File: src/rtl/traffic_phase_controller.sv
// N-approach signal sequencer: green/yellow/all-red per phase, demand skip, rest-in-main, night flash.
// Interval timing advances only on tick; lamps decode from registers with no input path; no backpressure.
module traffic_phase_controller #(
    parameter int NUM_PHASES  = 4,
    parameter int CNT_W       = 4,
    parameter int GREEN_TIME  = 7,
    parameter int YELLOW_TIME = 2,
    parameter int ALLRED_TIME = 1,
    localparam int PH_W = (NUM_PHASES > 1) ? $clog2(NUM_PHASES) : 1
) (
    input  logic                  clk,
    input  logic                  reset,
    input  logic                  tick,
    input  logic [NUM_PHASES-1:0] req,
    input  logic                  flash,
    output logic [NUM_PHASES-1:0] red,
    output logic [NUM_PHASES-1:0] yellow,
    output logic [NUM_PHASES-1:0] green,
    output logic [PH_W-1:0]       active_phase,
    output logic [CNT_W-1:0]      countdown,
    output logic [1:0]            state_o
);

    typedef enum logic [1:0] {
        S_GREEN  = 2'b00,
        S_YELLOW = 2'b01,
        S_ALLRED = 2'b10,
        S_FLASH  = 2'b11
    } state_t;

    localparam logic [CNT_W-1:0] G_LD    = CNT_W'(GREEN_TIME - 1);
    localparam logic [CNT_W-1:0] Y_LD    = CNT_W'(YELLOW_TIME - 1);
    localparam logic [CNT_W-1:0] A_LD    = CNT_W'(ALLRED_TIME - 1);
    localparam logic [CNT_W-1:0] CNT_ONE = CNT_W'(1);
    localparam logic [PH_W:0]    NP      = (PH_W + 1)'(NUM_PHASES);
    localparam logic [NUM_PHASES-1:0] DEM0 = NUM_PHASES'(1);

    state_t                  state_q, state_d;
    logic [PH_W-1:0]         phase_q, phase_d, next_ph;
    logic [CNT_W-1:0]        cnt_q, cnt_d;
    logic [NUM_PHASES-1:0]   dem_q, dem_d, phase_sel, ign_mask, clr_mask, dem_rot;
    logic [2*NUM_PHASES-1:0] dem_dbl;
    logic [PH_W:0]           cand;
    logic                    blink_q, blink_d;
    logic                    aff_q, aff_d;
    logic                    expire, side_dem, enter_green;

    assign expire    = tick && (cnt_q == '0);
    assign side_dem  = |dem_q[NUM_PHASES-1:1];
    assign phase_sel = DEM0 << phase_q;
    assign dem_dbl   = {dem_q, dem_q};
    assign dem_rot   = dem_dbl[phase_q +: NUM_PHASES];

    // dem_rot[j] is demand of phase (active+j) mod N; the lowest j wins, phase 0 is always set.
    always_comb begin
        next_ph = '0;
        cand    = '0;
        for (int j = NUM_PHASES - 1; j >= 1; j--) begin
            if (dem_rot[j]) begin
                cand = {1'b0, phase_q} + (PH_W + 1)'(j);
                if (cand >= NP) cand = cand - NP;
                next_ph = cand[PH_W-1:0];
            end
        end
    end

    always_comb begin
        state_d     = state_q;
        phase_d     = phase_q;
        cnt_d       = cnt_q;
        blink_d     = blink_q;
        aff_d       = aff_q;
        enter_green = 1'b0;
        if (tick && cnt_q != '0) cnt_d = cnt_q - CNT_ONE;
        case (state_q)
            S_GREEN: begin
                if (expire && (phase_q != '0 || side_dem || flash)) begin
                    state_d = S_YELLOW;
                    cnt_d   = Y_LD;
                end
            end
            S_YELLOW: begin
                if (expire) begin
                    state_d = S_ALLRED;
                    cnt_d   = A_LD;
                end
            end
            S_ALLRED: begin
                if (expire) begin
                    aff_d = 1'b0;
                    if (flash) begin
                        state_d = S_FLASH;
                        phase_d = '0;
                        cnt_d   = '0;
                        blink_d = 1'b1;
                    end else begin
                        state_d     = S_GREEN;
                        phase_d     = aff_q ? '0 : next_ph;
                        cnt_d       = G_LD;
                        enter_green = 1'b1;
                    end
                end
            end
            default: begin
                if (tick) begin
                    blink_d = ~blink_q;
                    if (!flash) begin
                        state_d = S_ALLRED;
                        cnt_d   = A_LD;
                        aff_d   = 1'b1;
                        blink_d = 1'b0;
                    end
                end
            end
        endcase
    end

    // The served phase cannot re-request itself while green or yellow.
    always_comb begin
        ign_mask = (state_q == S_GREEN || state_q == S_YELLOW) ? phase_sel : '0;
        clr_mask = enter_green ? (DEM0 << phase_d) : '0;
        dem_d    = ((dem_q | (req & ~ign_mask)) & ~clr_mask) | DEM0;
    end

    always_ff @(posedge clk) begin
        if (reset) begin
            state_q <= S_GREEN;
            phase_q <= '0;
            cnt_q   <= G_LD;
            dem_q   <= DEM0;
            blink_q <= 1'b0;
            aff_q   <= 1'b0;
        end else begin
            state_q <= state_d;
            phase_q <= phase_d;
            cnt_q   <= cnt_d;
            dem_q   <= dem_d;
            blink_q <= blink_d;
            aff_q   <= aff_d;
        end
    end

    always_comb begin
        red    = '1;
        yellow = '0;
        green  = '0;
        case (state_q)
            S_GREEN: begin
                green = phase_sel;
                red   = ~phase_sel;
            end
            S_YELLOW: begin
                yellow = phase_sel;
                red    = ~phase_sel;
            end
            S_ALLRED: red = '1;
            default: begin
                red    = '0;
                yellow = {NUM_PHASES{blink_q}};
            end
        endcase
    end

    assign active_phase = phase_q;
    assign countdown    = cnt_q;
    assign state_o      = state_q;

endmodule

File: config.mk
export PLATFORM = ihp-sg13g2
export DESIGN_NAME = traffic_phase_controller
export DESIGN_NICKNAME = d
export VERILOG_FILES = /design/src/rtl/traffic_phase_controller.sv
export SDC_FILE = /design/constraint.sdc
export NUM_CORES = 1
export LEC_CHECK = 0
export ABC_AREA = 1
export BUFFER_PORTS_ARGS = -buffer_cell sg13g2_buf_1
export CORE_AREA = 22 22 85 88
export DETAILED_ROUTE_END_ITERATION = 7
export DIE_AREA = 0 0 107 110
export PLACE_DENSITY = 0.8
export SLEW_MARGIN = 20
export SYNTH_ARGS = -nofsm -noshare
export SYNTH_HDL_FRONTEND = slang
export SYNTH_SLANG_ARGS = --single-unit
export TNS_END_PERCENT = 50
File: constraint.sdc
create_clock -name clk -period 2.78 [get_ports clk]
set_clock_uncertainty 0.05 [all_clocks]
set_input_delay 0.278 -clock clk [delete_from_list [all_inputs] [get_ports clk]]
set_output_delay 0.278 -clock clk [all_outputs]
set_load 0.05 [all_outputs]
==> run_results.csv, run 1 <==
group,metric,value,unit
run_status,status,"completed",
power_and_ir_drop,p_leak,124.4,nW
drt,wl_metal2,1818,um
placement,dp_hpwl,3025,um
die,fp.dieArea,0.01177,sq mm
cts,clk_latency,0.17,ns
power_and_ir_drop,p_per_area,275.5,mW/mm^2
setup_path,crit_arrival,1.13,ns
final_layout,nFillCells,260,
cts,cts_setup_buffers,0,
final_layout,syn2layout_area_growth,15.95,%
worst_hold_path,hp-class,"reg2reg",
cts,numCtsBuffers,3,
final_layout,final_cells,201,
die,core,0.004041,sq mm
timing,fmax,0.6842,GHz
setup_path,crit_type,"reg2out",
global_route,grt_util_all_layers,4.322,%
logic_synthesis,yosys_warnings,1,
placement,numPortBuffers,26,
timing,setup_viol,0,
cts,clockRootBuffer,"buf_2",
cts,clk_path_buf_depth,2,
timing,maxSlewViolCount,0,
final_layout,fin_nets,210,
logic_synthesis,ys_types,23,
drt,wire_per_inst,17.59,um
drt,drt_iter0_drc,59,
global_route,grt_overflow,0,
setup_path,reg2regPathDepth,10,
timing,drv_fanout,0,
timing,post-route-period-util,52.57,%
placement,gp_congestion,0.4899,
logic_synthesis,synth-seq-cells,13,
setup_path,crit_required,2.45,ns
drt,wl_metal3,1633,um
worst_hold_path,holdCritStartpoint,"aff_q$_SDFFE_PP0P_",
logic_synthesis,avgSynthCellArea,11.52,sq um
cts,cts_hold_buf,0,
global_route,grt_max_degree,9,
drt,dr.pass1.iters,4,
global_route,antenna_found_initial,0,
final_layout,final_common_cell,"nand2_1",
final_layout,post-route-util,52.22,%
timing,post-route-min-period,1.462,ns
final_layout,regArea,636.9,sq um
final_layout,multi_input_area,0.001007,sq mm
timing,hold_viol,0,
die,fp-row-count,17,
power_and_ir_drop,power,0.5813,mW
timing,worst_slew_pin_slew,0.2439,ns
final_layout,final_layout_size_suffix_gt1_share,6.468,%
drt,via_per_inst,5.189,
power_and_ir_drop,worst_ir_drop_vdd,1.375,mV
die,die_x,107,um
final_layout,final_cell_mix,"nand2_1 (38), buf_1 (30), inv_1 (22)",
timing,fin_setup_tns,0,ns
die,start_util,45.04,%
setup_path,crit_start,"active_phase[0]$_SDFF_PP0_",
logic_synthesis,syn_area,0.001820,sq mm
drt,drc,0,
flow_run,maxCapViolCount,0,
setup_path,crit_path_end_kind,"output pin",
drt,antenna_left,0,
placement,dp.cells,197,
setup_path,crit_path_start_kind,"flip-flop",
cts,h-tree-depth,1,
timing,max_slew_margin,90.27,%
logic_synthesis,netlist_instances,158,
global_route,grt_pass1_vias,1093,
drt,drt-total-wl,3535,um
setup_path,worst_r2r_startpoint,"active_phase[0]$_SDFF_PP0_",
cts,cts_tree,"done",
global_route,grt_pass1_wl,5803,um
logic_synthesis,ys_seq_area_share,35.00,%
worst_hold_path,min_path_cells,2,
cts,cts_resized,0,
final_layout,diodes,0,
die,die_h,110,um
die,taps,0,
timing,grt_setup_unrepaired,"no",
die,num_io_pins,28,
setup_path,crit_fanout,8,
cts,path_clk_slew,0.07,ns
cts,clock_sinks,13,
drt,routed-wl-metal4,83,um
drt,num_vias,1043,
[logic make-up (layout without fill, tap and decap cells)]
logic type             Yosys count  in the layout  share of synthesized area (%)
other                            1             13                         0.3988
buffers and inverters           25             56                          9.273
AO/OA/AOI/OAI                   30             30                          15.35
flip-flops                      13             13                          35.00
AND/OR/NAND/NOR                 89             89                          39.98
[worst max-delay path, stage by stage (launching register included)]
cell and delay (ns):
dfrbpq_1 0.21, buf_1 0.16, inv_1 0.13, nor2_1 0.07
inv_1 0.07, nor2_1 0.09, nor2_1 0.05, buf_1 0.18
[routing by layer]
layer | share of wire (%) | GRT usage, %
Metal2 | 51 | 11.40
Metal3 | 46 | 6.433
Metal4 | 2.3 | 0
Metal5 | 0 | 0
[stage by stage]
stage / instance area (sq um) / setup WS, ns / hold slack, ns
3_5_place_dp: 2077 / 1.369 / 0.2565
6_report: 2110 / 1.318 / 0.2726
3_3_place_gp: 2077 / 1.401 / 0.2520
4_1_cts: 2110 / 1.296 / 0.2793
5_1_grt: 2110 / 1.164 / 0.2937
2_1_floorplan: 1907 / 1.420 / 0.2321
[state kept, by name, indices dropped and copies added, names as in the netlist]
| signal | flops |
|---|---|
| countdown | 4 |
| aff_q | 1 |
| active_phase | 2 |
| blink_q | 1 |
| dem_q | 3 |
| state_o | 2 |
[cells in the mapped netlist]
library cell | number | area, sq um
nor2_1 | 21 | 152.4
nor2b_1 | 4 | 36.29
buf_4 | 1 | 14.52
tiehi | 1 | 7.258
nand4_1 | 2 | 21.77
nor3_1 | 2 | 18.14
inv_1 | 21 | 114.3
a21o_1 | 1 | 12.70
a21oi_1 | 13 | 117.9
or2_2 | 1 | 10.89
a22oi_1 | 2 | 21.70
dfrbpq_1 | 13 | 636.9
nor2_2 | 3 | 32.66
buf_2 | 1 | 9.072
inv_2 | 1 | 7.258
nand2b_1 | 1 | 9.072
nand2_2 | 2 | 21.77
nor2b_2 | 3 | 38.10
o21ai_1 | 14 | 127.0
nand3_1 | 11 | 99.79
nand2_1 | 38 | 275.8
nor4_1 | 1 | 10.89
buf_8 | 1 | 23.59
[report_power, final]
group / internal, mW / switching (mW)
clock network: 0.0227 / 0.0352
logic: 0.0608 / 0.170
registers: 0.277 / 0.0152
[path summary, 6_finish.rpt]
check / end / slack [ns]
max reg2reg: dem_q[1]$_SDFF_PP0_ / 1.44
max: red[1] / 1.32
min: aff_q$_SDFFE_PP0P_ / 0.27
min reg2reg: aff_q$_SDFFE_PP0P_ / 0.27
[final cells by class]
type,instances,share of cell area [%]
sequential,13,30.18
clock inverter,1,0.2580
multi-input combinational,119,47.72
clock buffer,3,1.290
timing repair buffer,30,10.32
tie,13,4.471
inverter,22,5.761
No activity file was read; power rests on OpenSTA's default activity.
==> run 2, diff against run 1 <==
Settings changed: ABC_AREA 1 to 0, PLACE_DENSITY 0.8 to 0.75.
Clock period 2.78 ns to 1.5 ns, I/O delays scaled along.
==> run_results.csv, run 2 <==
group,metric,value,unit
run_status,status,"completed",
die,die_x,107,um
power_and_ir_drop,clockPowerShare,17.2,%
drt,num_vias,1000,
die,die_h,110,um
timing,setup_viol,0,
placement,dp_hpwl,3046,um
cts,clk_path_buf_depth,2,
drt,antenna_left,0,
timing,fmax,0.7457,GHz
placement,gp_congestion,0.4885,
timing,fin_hold_ws,0.1199,ns
setup_path,crit_path_end_kind,"output pin",
power_and_ir_drop,p_int,0.5367,mW
cts,cts_hold_buf,0,
cts,path_clk_slew,0.08,ns
global_route,grt_max_degree,9,
logic_synthesis,yosys.area.top_type,"dfrbpq_1",
timing,maxSlewViolCount,0,
drt,drt_iter0_drc,84,
cts,cts_tree,"done",
setup_path,crit_fanout,8,
timing,worst_slew_pin_slew,0.2353,ns
setup_path,crit_type,"reg2out",
die,core,0.004041,sq mm
power_and_ir_drop,comb_power_share,10.2,%
cts,cts_resized,0,
logic_synthesis,yosys-top-cells-area,"dfrbpq_1 (39%), a21oi_1 (8.3%), nand2_1 (6.2%)",
setup_path,crit_path_start_kind,"flip-flop",
setup_path,crit_path_frequent_cell,"buf_1",
global_route,grt_use_metal3,6.051,%
worst_hold_path,hp-class,"in2reg",
power_and_ir_drop,p_per_area,336.5,mW/mm^2
timing,fin_setup_tns,0,ns
timing,max_slew_margin,90.62,%
final_layout,final_cell_mix,"buf_1 (38), a21oi_1 (15), nand2_1 (14)",
timing,grt_setup_unrepaired,"no",
cts,numCtsBuffers,3,
logic_synthesis,synth_top_cell_area_share,38.70,%
logic_synthesis,ys_seq_area_share,38.70,%
setup_path,slowest_stage,"dfrbpq_1",
logic_synthesis,synthFlopType,"dfrbpq_1",
cts,clock_sinks,13,
power_and_ir_drop,worst_ir_drop_vdd,3.156,mV
power_and_ir_drop,seqPwrFrac,72.6,%
global_route,grt_pass1_wl,5558,um
cts,cts_setup_buffers,0,
die,taps,0,
logic_synthesis,synth_most_common_cell,"a21oi_1",
global_route,grt_use_metal2,11.32,%
final_layout,nFillCells,244,
final_layout,diodes,0,
drt,via_per_inst,5.882,
timing,post-route-period-util,89.40,%
global_route,grt_overflow,0,
logic_synthesis,syn_area,0.001646,sq mm
flow_run,maxCapViolCount,0,
die,fp-row-count,17,
timing,post-route-min-period,1.341,ns
die,start_util,40.73,%
placement,numPortBuffers,26,
setup_path,path_cells,"buf_1 -> nand2_1 -> and2_1 -> buf_1",
final_layout,final_layout_size_suffix_gt1_share,4.118,%
drt,drc,0,
logic_synthesis,yosys_warnings,1,
power_and_ir_drop,p_switching,0.1268,mW
logic_synthesis,ys_types,27,
drt,wire_per_inst,20.81,um
power_and_ir_drop,p_leak,135.7,nW
cts,h-tree-depth,1,
global_route,grt_util_all_layers,4.205,%
die,fp.dieArea,0.01177,sq mm
timing,hold_viol,0,
final_layout,fin_nets,179,
setup_path,crit_required,1.30,ns
power_and_ir_drop,p_sw_share,19.10,%
global_route,busiest_layer,"Metal2",
setup_path,crit_arrival,1.14,ns
final_layout,syn2layout_area_growth,19.85,%
logic_synthesis,synth-seq-cells,13,
drt,drt-total-wl,3537,um
drt,dr.pass1.iters,4,
final_layout,final_common_cell,"buf_1",
cts,clk_latency,0.17,ns
die,num_io_pins,28,
logic_synthesis,synth.cells.most_frequent,"a21oi_1 (15), nand2_1 (14), dfrbpq_1 (13), nor2_1 (11), o21ai_1 (10)",
global_route,metal4_usage,0.04085,%
global_route,grt_pass1_vias,939,
logic_synthesis,avgSynthCellArea,13.38,sq um
global_route,antenna_found_initial,0,
logic_synthesis,netlist_instances,123,
setup_path,cpPeakStageDelay,0.26,ns
final_layout,largest_reg_flops,4,
cts,clockRootBuffer,"buf_2",
timing,drv_fanout,0,
run 2: cell count changes after synthesis, sizes merged, moves of 8 or more:
cell / before / now
nand3: 11 / 3
nor2: 24 / 11
inv: 22 / 8
nand2: 40 / 14
and2: 0 / 8
run 2: through the flow:
stage	power, mW	util [%]	std cells	area [sq um]	worst slack [ns]
final	0.6636	48.81	170	1972	0.1589
after global routing	0.6825	48.81	170	1972	0.07982
after CTS	0.6669	48.81	170	1972	0.1448
after detailed placement	0.5595	48.00	166	1940	0.2755
after global placement	0.5566	48.00	166	1940	0.2980
after floorplan	0.5398	-	135	1733	0.03462
run 2: worst paths after layout:
kind,start,to,slack (ns),cells after the start
worst max-delay path,state_o[0]$_SDFFE_PP0P_,red[2],0.16,4
worst min-delay path,req[2],dem_q[2]$_SDFF_PP0_,0.12,3
worst max register to register,countdown[0]$_SDFF_PP0_,dem_q[2]$_SDFF_PP0_,0.25,6
worst min register to register,countdown[3]$_SDFF_PP0_,countdown[3]$_SDFF_PP0_,0.27,2
run 2: power groups by stage:
stage	clock, mW	sequential, mW	combinational (mW)
finish	0.114	0.482	0.0676
global route	0.126	0.482	0.0747
CTS	0.118	0.481	0.0679
detailed placement	0	0.492	0.0676
global placement	0	0.491	0.0660
floorplan	0	0.502	0.0379
run 2: layout make-up:
cell class / instances / area, sq um / area share (%)
timing repair buffer: 38 / 275.8 / 13.98
clock buffer: 3 / 27.22 / 1.380
inverter: 8 / 45.36 / 2.300
tie: 13 / 94.35 / 4.784
sequential: 13 / 636.9 / 32.29
multi-input combinational: 94 / 887.2 / 44.99
clock inverter: 1 / 5.443 / 0.2760
run 2: logic make-up after synthesis:
kind of cell / count (synthesis) / share of synthesized area [%]
AO/OA/AOI/OAI: 30 / 17.75
other: 1 / 0.4410
XOR/XNOR: 1 / 0.8821
flip-flops: 13 / 38.70
AND/OR/NAND/NOR: 62 / 34.18
multiplexers: 1 / 1.103
buffers and inverters: 15 / 6.946
run 2: layer usage:
| metal | vias to the layer above | routed length (um) |
|---|---|---|
| Metal4 | 2 | 170 |
| Metal3 | 44 | 1494 |
| Metal1 | 515 | - |
| Metal5 | - | 3 |
| Metal2 | 439 | 1868 |
run 2: critical path: cells and delay by family, from the launching register on:
family        cells  cell delay, ns
flops             1            0.26
simple gates      2            0.37
buf+inv           2            0.35
==> run 3, diff against run 2 <==
Settings changed: CORE_AREA 22 22 85 88 to not set, CORE_MARGIN set to 22, CORE_UTILIZATION set to 35, DIE_AREA 0 0 107 110 to not set, PLACE_DENSITY 0.75 to 0.66.
==> run_results.csv, run 3 (synthesized netlist as in run 2, its figures left out) <==
group,metric,value,unit
drt,dr.pass1.iters,4,
setup_path,crit_fanout,8,
placement,dp_hpwl,3031,um
final_layout,final_cell_mix,"buf_1 (37), a21oi_1 (15), nand2_1 (14)",
power_and_ir_drop,p_per_area,339.9,mW/mm^2
final_layout,multi_input_area,887.2,sq um
setup_path,worst_r2r_startpoint,"countdown[0]$_SDFF_PP0_",
setup_path,crit_path_frequent_cell,"buf_1",
power_and_ir_drop,clockPowerShare,17.9,%
die,num_io_pins,28,
drt,drc,0,
drt,via_per_inst,5.734,
power_and_ir_drop,p_sw_share,19.74,%
worst_hold_path,holdCritStartpoint,"reset",
setup_path,crit_path_start_kind,"flip-flop",
timing,post-route-min-period,1.298,ns
power_and_ir_drop,p_int,0.5359,mW
cts,cts_setup_buffers,0,
global_route,grt_pass1_wl,5875,um
setup_path,crit_path_end_kind,"output pin",
cts,cts_hold_buf,0,
drt,num_vias,969,
final_layout,largest_reg_flops,4,
timing,max_slew_margin,90.16,%
timing,worst_slew_pin_slew,0.2467,ns
cts,path_clk_slew,0.09,ns
drt,drt_iter0_drc,59,
cts,clk_latency,0.18,ns
final_layout,regArea,636.9,sq um
setup_path,crit_type,"reg2out",
setup_path,slowest_stage,"buf_1",
die,taps,0,
global_route,grt_max_degree,9,
cts,h-tree-depth,1,
final_layout,final_cells,169,
final_layout,fin_nets,178,
drt,wire_per_inst,21.59,um
placement,dp.cells,165,
global_route,grt_overflow,0,
cts,clockRootBuffer,"buf_2",
power_and_ir_drop,worst_ir_drop_vdd,3.974,mV
die,start_util,37.57,%
timing,post-route-period-util,86.51,%
die,fp.dieArea,0.01267,sq mm
timing,maxSlewViolCount,0,
global_route,grt_util_all_layers,4.200,%
setup_path,path_cells,"buf_1 -> nor2b_1 -> nand2_1 -> a21oi_1 -> buf_1",
global_route,grt_pass1_vias,938,
final_layout,post-route-util,44.86,%
die,die_x,112.6,um
setup_path,crit_arrival,1.10,ns
cts,cts_tree,"done",
worst_hold_path,hp-class,"in2reg",
final_layout,diodes,0,
drt,drt-total-wl,3648,um
flow_run,maxCapViolCount,0,
power_and_ir_drop,p_switching,0.1318,mW
power_and_ir_drop,seqPwrFrac,72.0,%
setup_path,crit_start,"state_o[1]$_SDFFE_PP0P_",
power_and_ir_drop,power,0.6679,mW
timing,setup_viol,0,
run_status,status,"completed",
timing,drv_fanout,0,
timing,grt_setup_unrepaired,"no",
power_and_ir_drop,p_leak,154.2,nW
cts,cts_resized,0,
final_layout,final_common_cell,"buf_1",
final_layout,final_layout_size_suffix_gt1_share,4.142,%
cts,clk_path_buf_depth,2,
die,die_h,112.6,um
setup_path,cpPeakStageDelay,0.23,ns
placement,numPortBuffers,26,
drt,antenna_left,0,
final_layout,nFillCells,286,
power_and_ir_drop,comb_power_share,10.1,%
global_route,antenna_found_initial,0,
die,fp-row-count,17,
die,core,0.004380,sq mm
placement,gp_congestion,0.5007,
timing,fmax,0.7707,GHz
final_layout,syn2layout_area_growth,19.40,%
cts,numCtsBuffers,3,
timing,fin_setup_tns,0,ns
timing,hold_viol,0,
setup_path,crit_required,1.30,ns
cts,clock_sinks,13,
[run 3: changes by cell type in the layout (fill, tap and decap cells not counted)]
| cell | before | now |
|---|---|---|
| buf_1 | 38 | 37 |
[run 3: area by class of cell]
cell class              instances  share of cell area, %
clock buffers                   3                  1.385
repair buffers                 37                  13.67
clock inverters                 1                 0.2770
multi-input cells              94                  45.15
tie cells                      13                  4.801
inverters                       8                  2.308
flip-flops and latches         13                  32.41
[run 3: worst paths after layout]
| path | slack, ns | depth (start not counted) | to |
|---|---|---|---|
| worst max-delay path | 0.20 | 5 | yellow[3] |
| worst min-delay path | 0.08 | 2 | aff_q$_SDFFE_PP0P_ |
| worst max register to register | 0.24 | 6 | dem_q[2]$_SDFF_PP0_ |
| worst min register to register | 0.27 | 2 | countdown[3]$_SDFF_PP0_ |
[run 3: power groups by stage]
| stage | clock network, mW | registers (mW) | logic [mW] |
|---|---|---|---|
| detailed placement | 0 | 0.491 | 0.0669 |
| finish | 0.120 | 0.481 | 0.0672 |
| global route | 0.137 | 0.481 | 0.0740 |
| global placement | 0 | 0.491 | 0.0659 |
| floorplan | 0 | 0.502 | 0.0379 |
| CTS | 0.121 | 0.481 | 0.0672 |
[run 3: worst max-delay path, delay by kind of cell, from the launching register on]
kind	cells	cell delay (ns)
AO/OA/AOI/OAI	1	0.11
buffers and inverters	2	0.37
flip-flops	1	0.22
AND/OR/NAND/NOR	2	0.21
[run 3: per-stage QoR]
| step | worst slack, ns | instance area, sq um | hold WS (ns) |
|---|---|---|---|
| after floorplan | 0.03462 | 1733 | 0.2181 |
| final | 0.2024 | 1965 | 0.08375 |
| after CTS | 0.2039 | 1965 | 0.08457 |
| after global placement | 0.3218 | 1932 | 0.2411 |
| after detailed placement | 0.3042 | 1932 | 0.2448 |
| after global routing | 0.08671 | 1965 | 0.09288 |
[run 3: metal layers]
metal	routed length [um]	global-route usage, %	vias up
Metal1	-	-	511
Metal2	2017	11.64	437
Metal3	1557	5.909	21
Metal4	72	0	0
Metal5	0	0	-
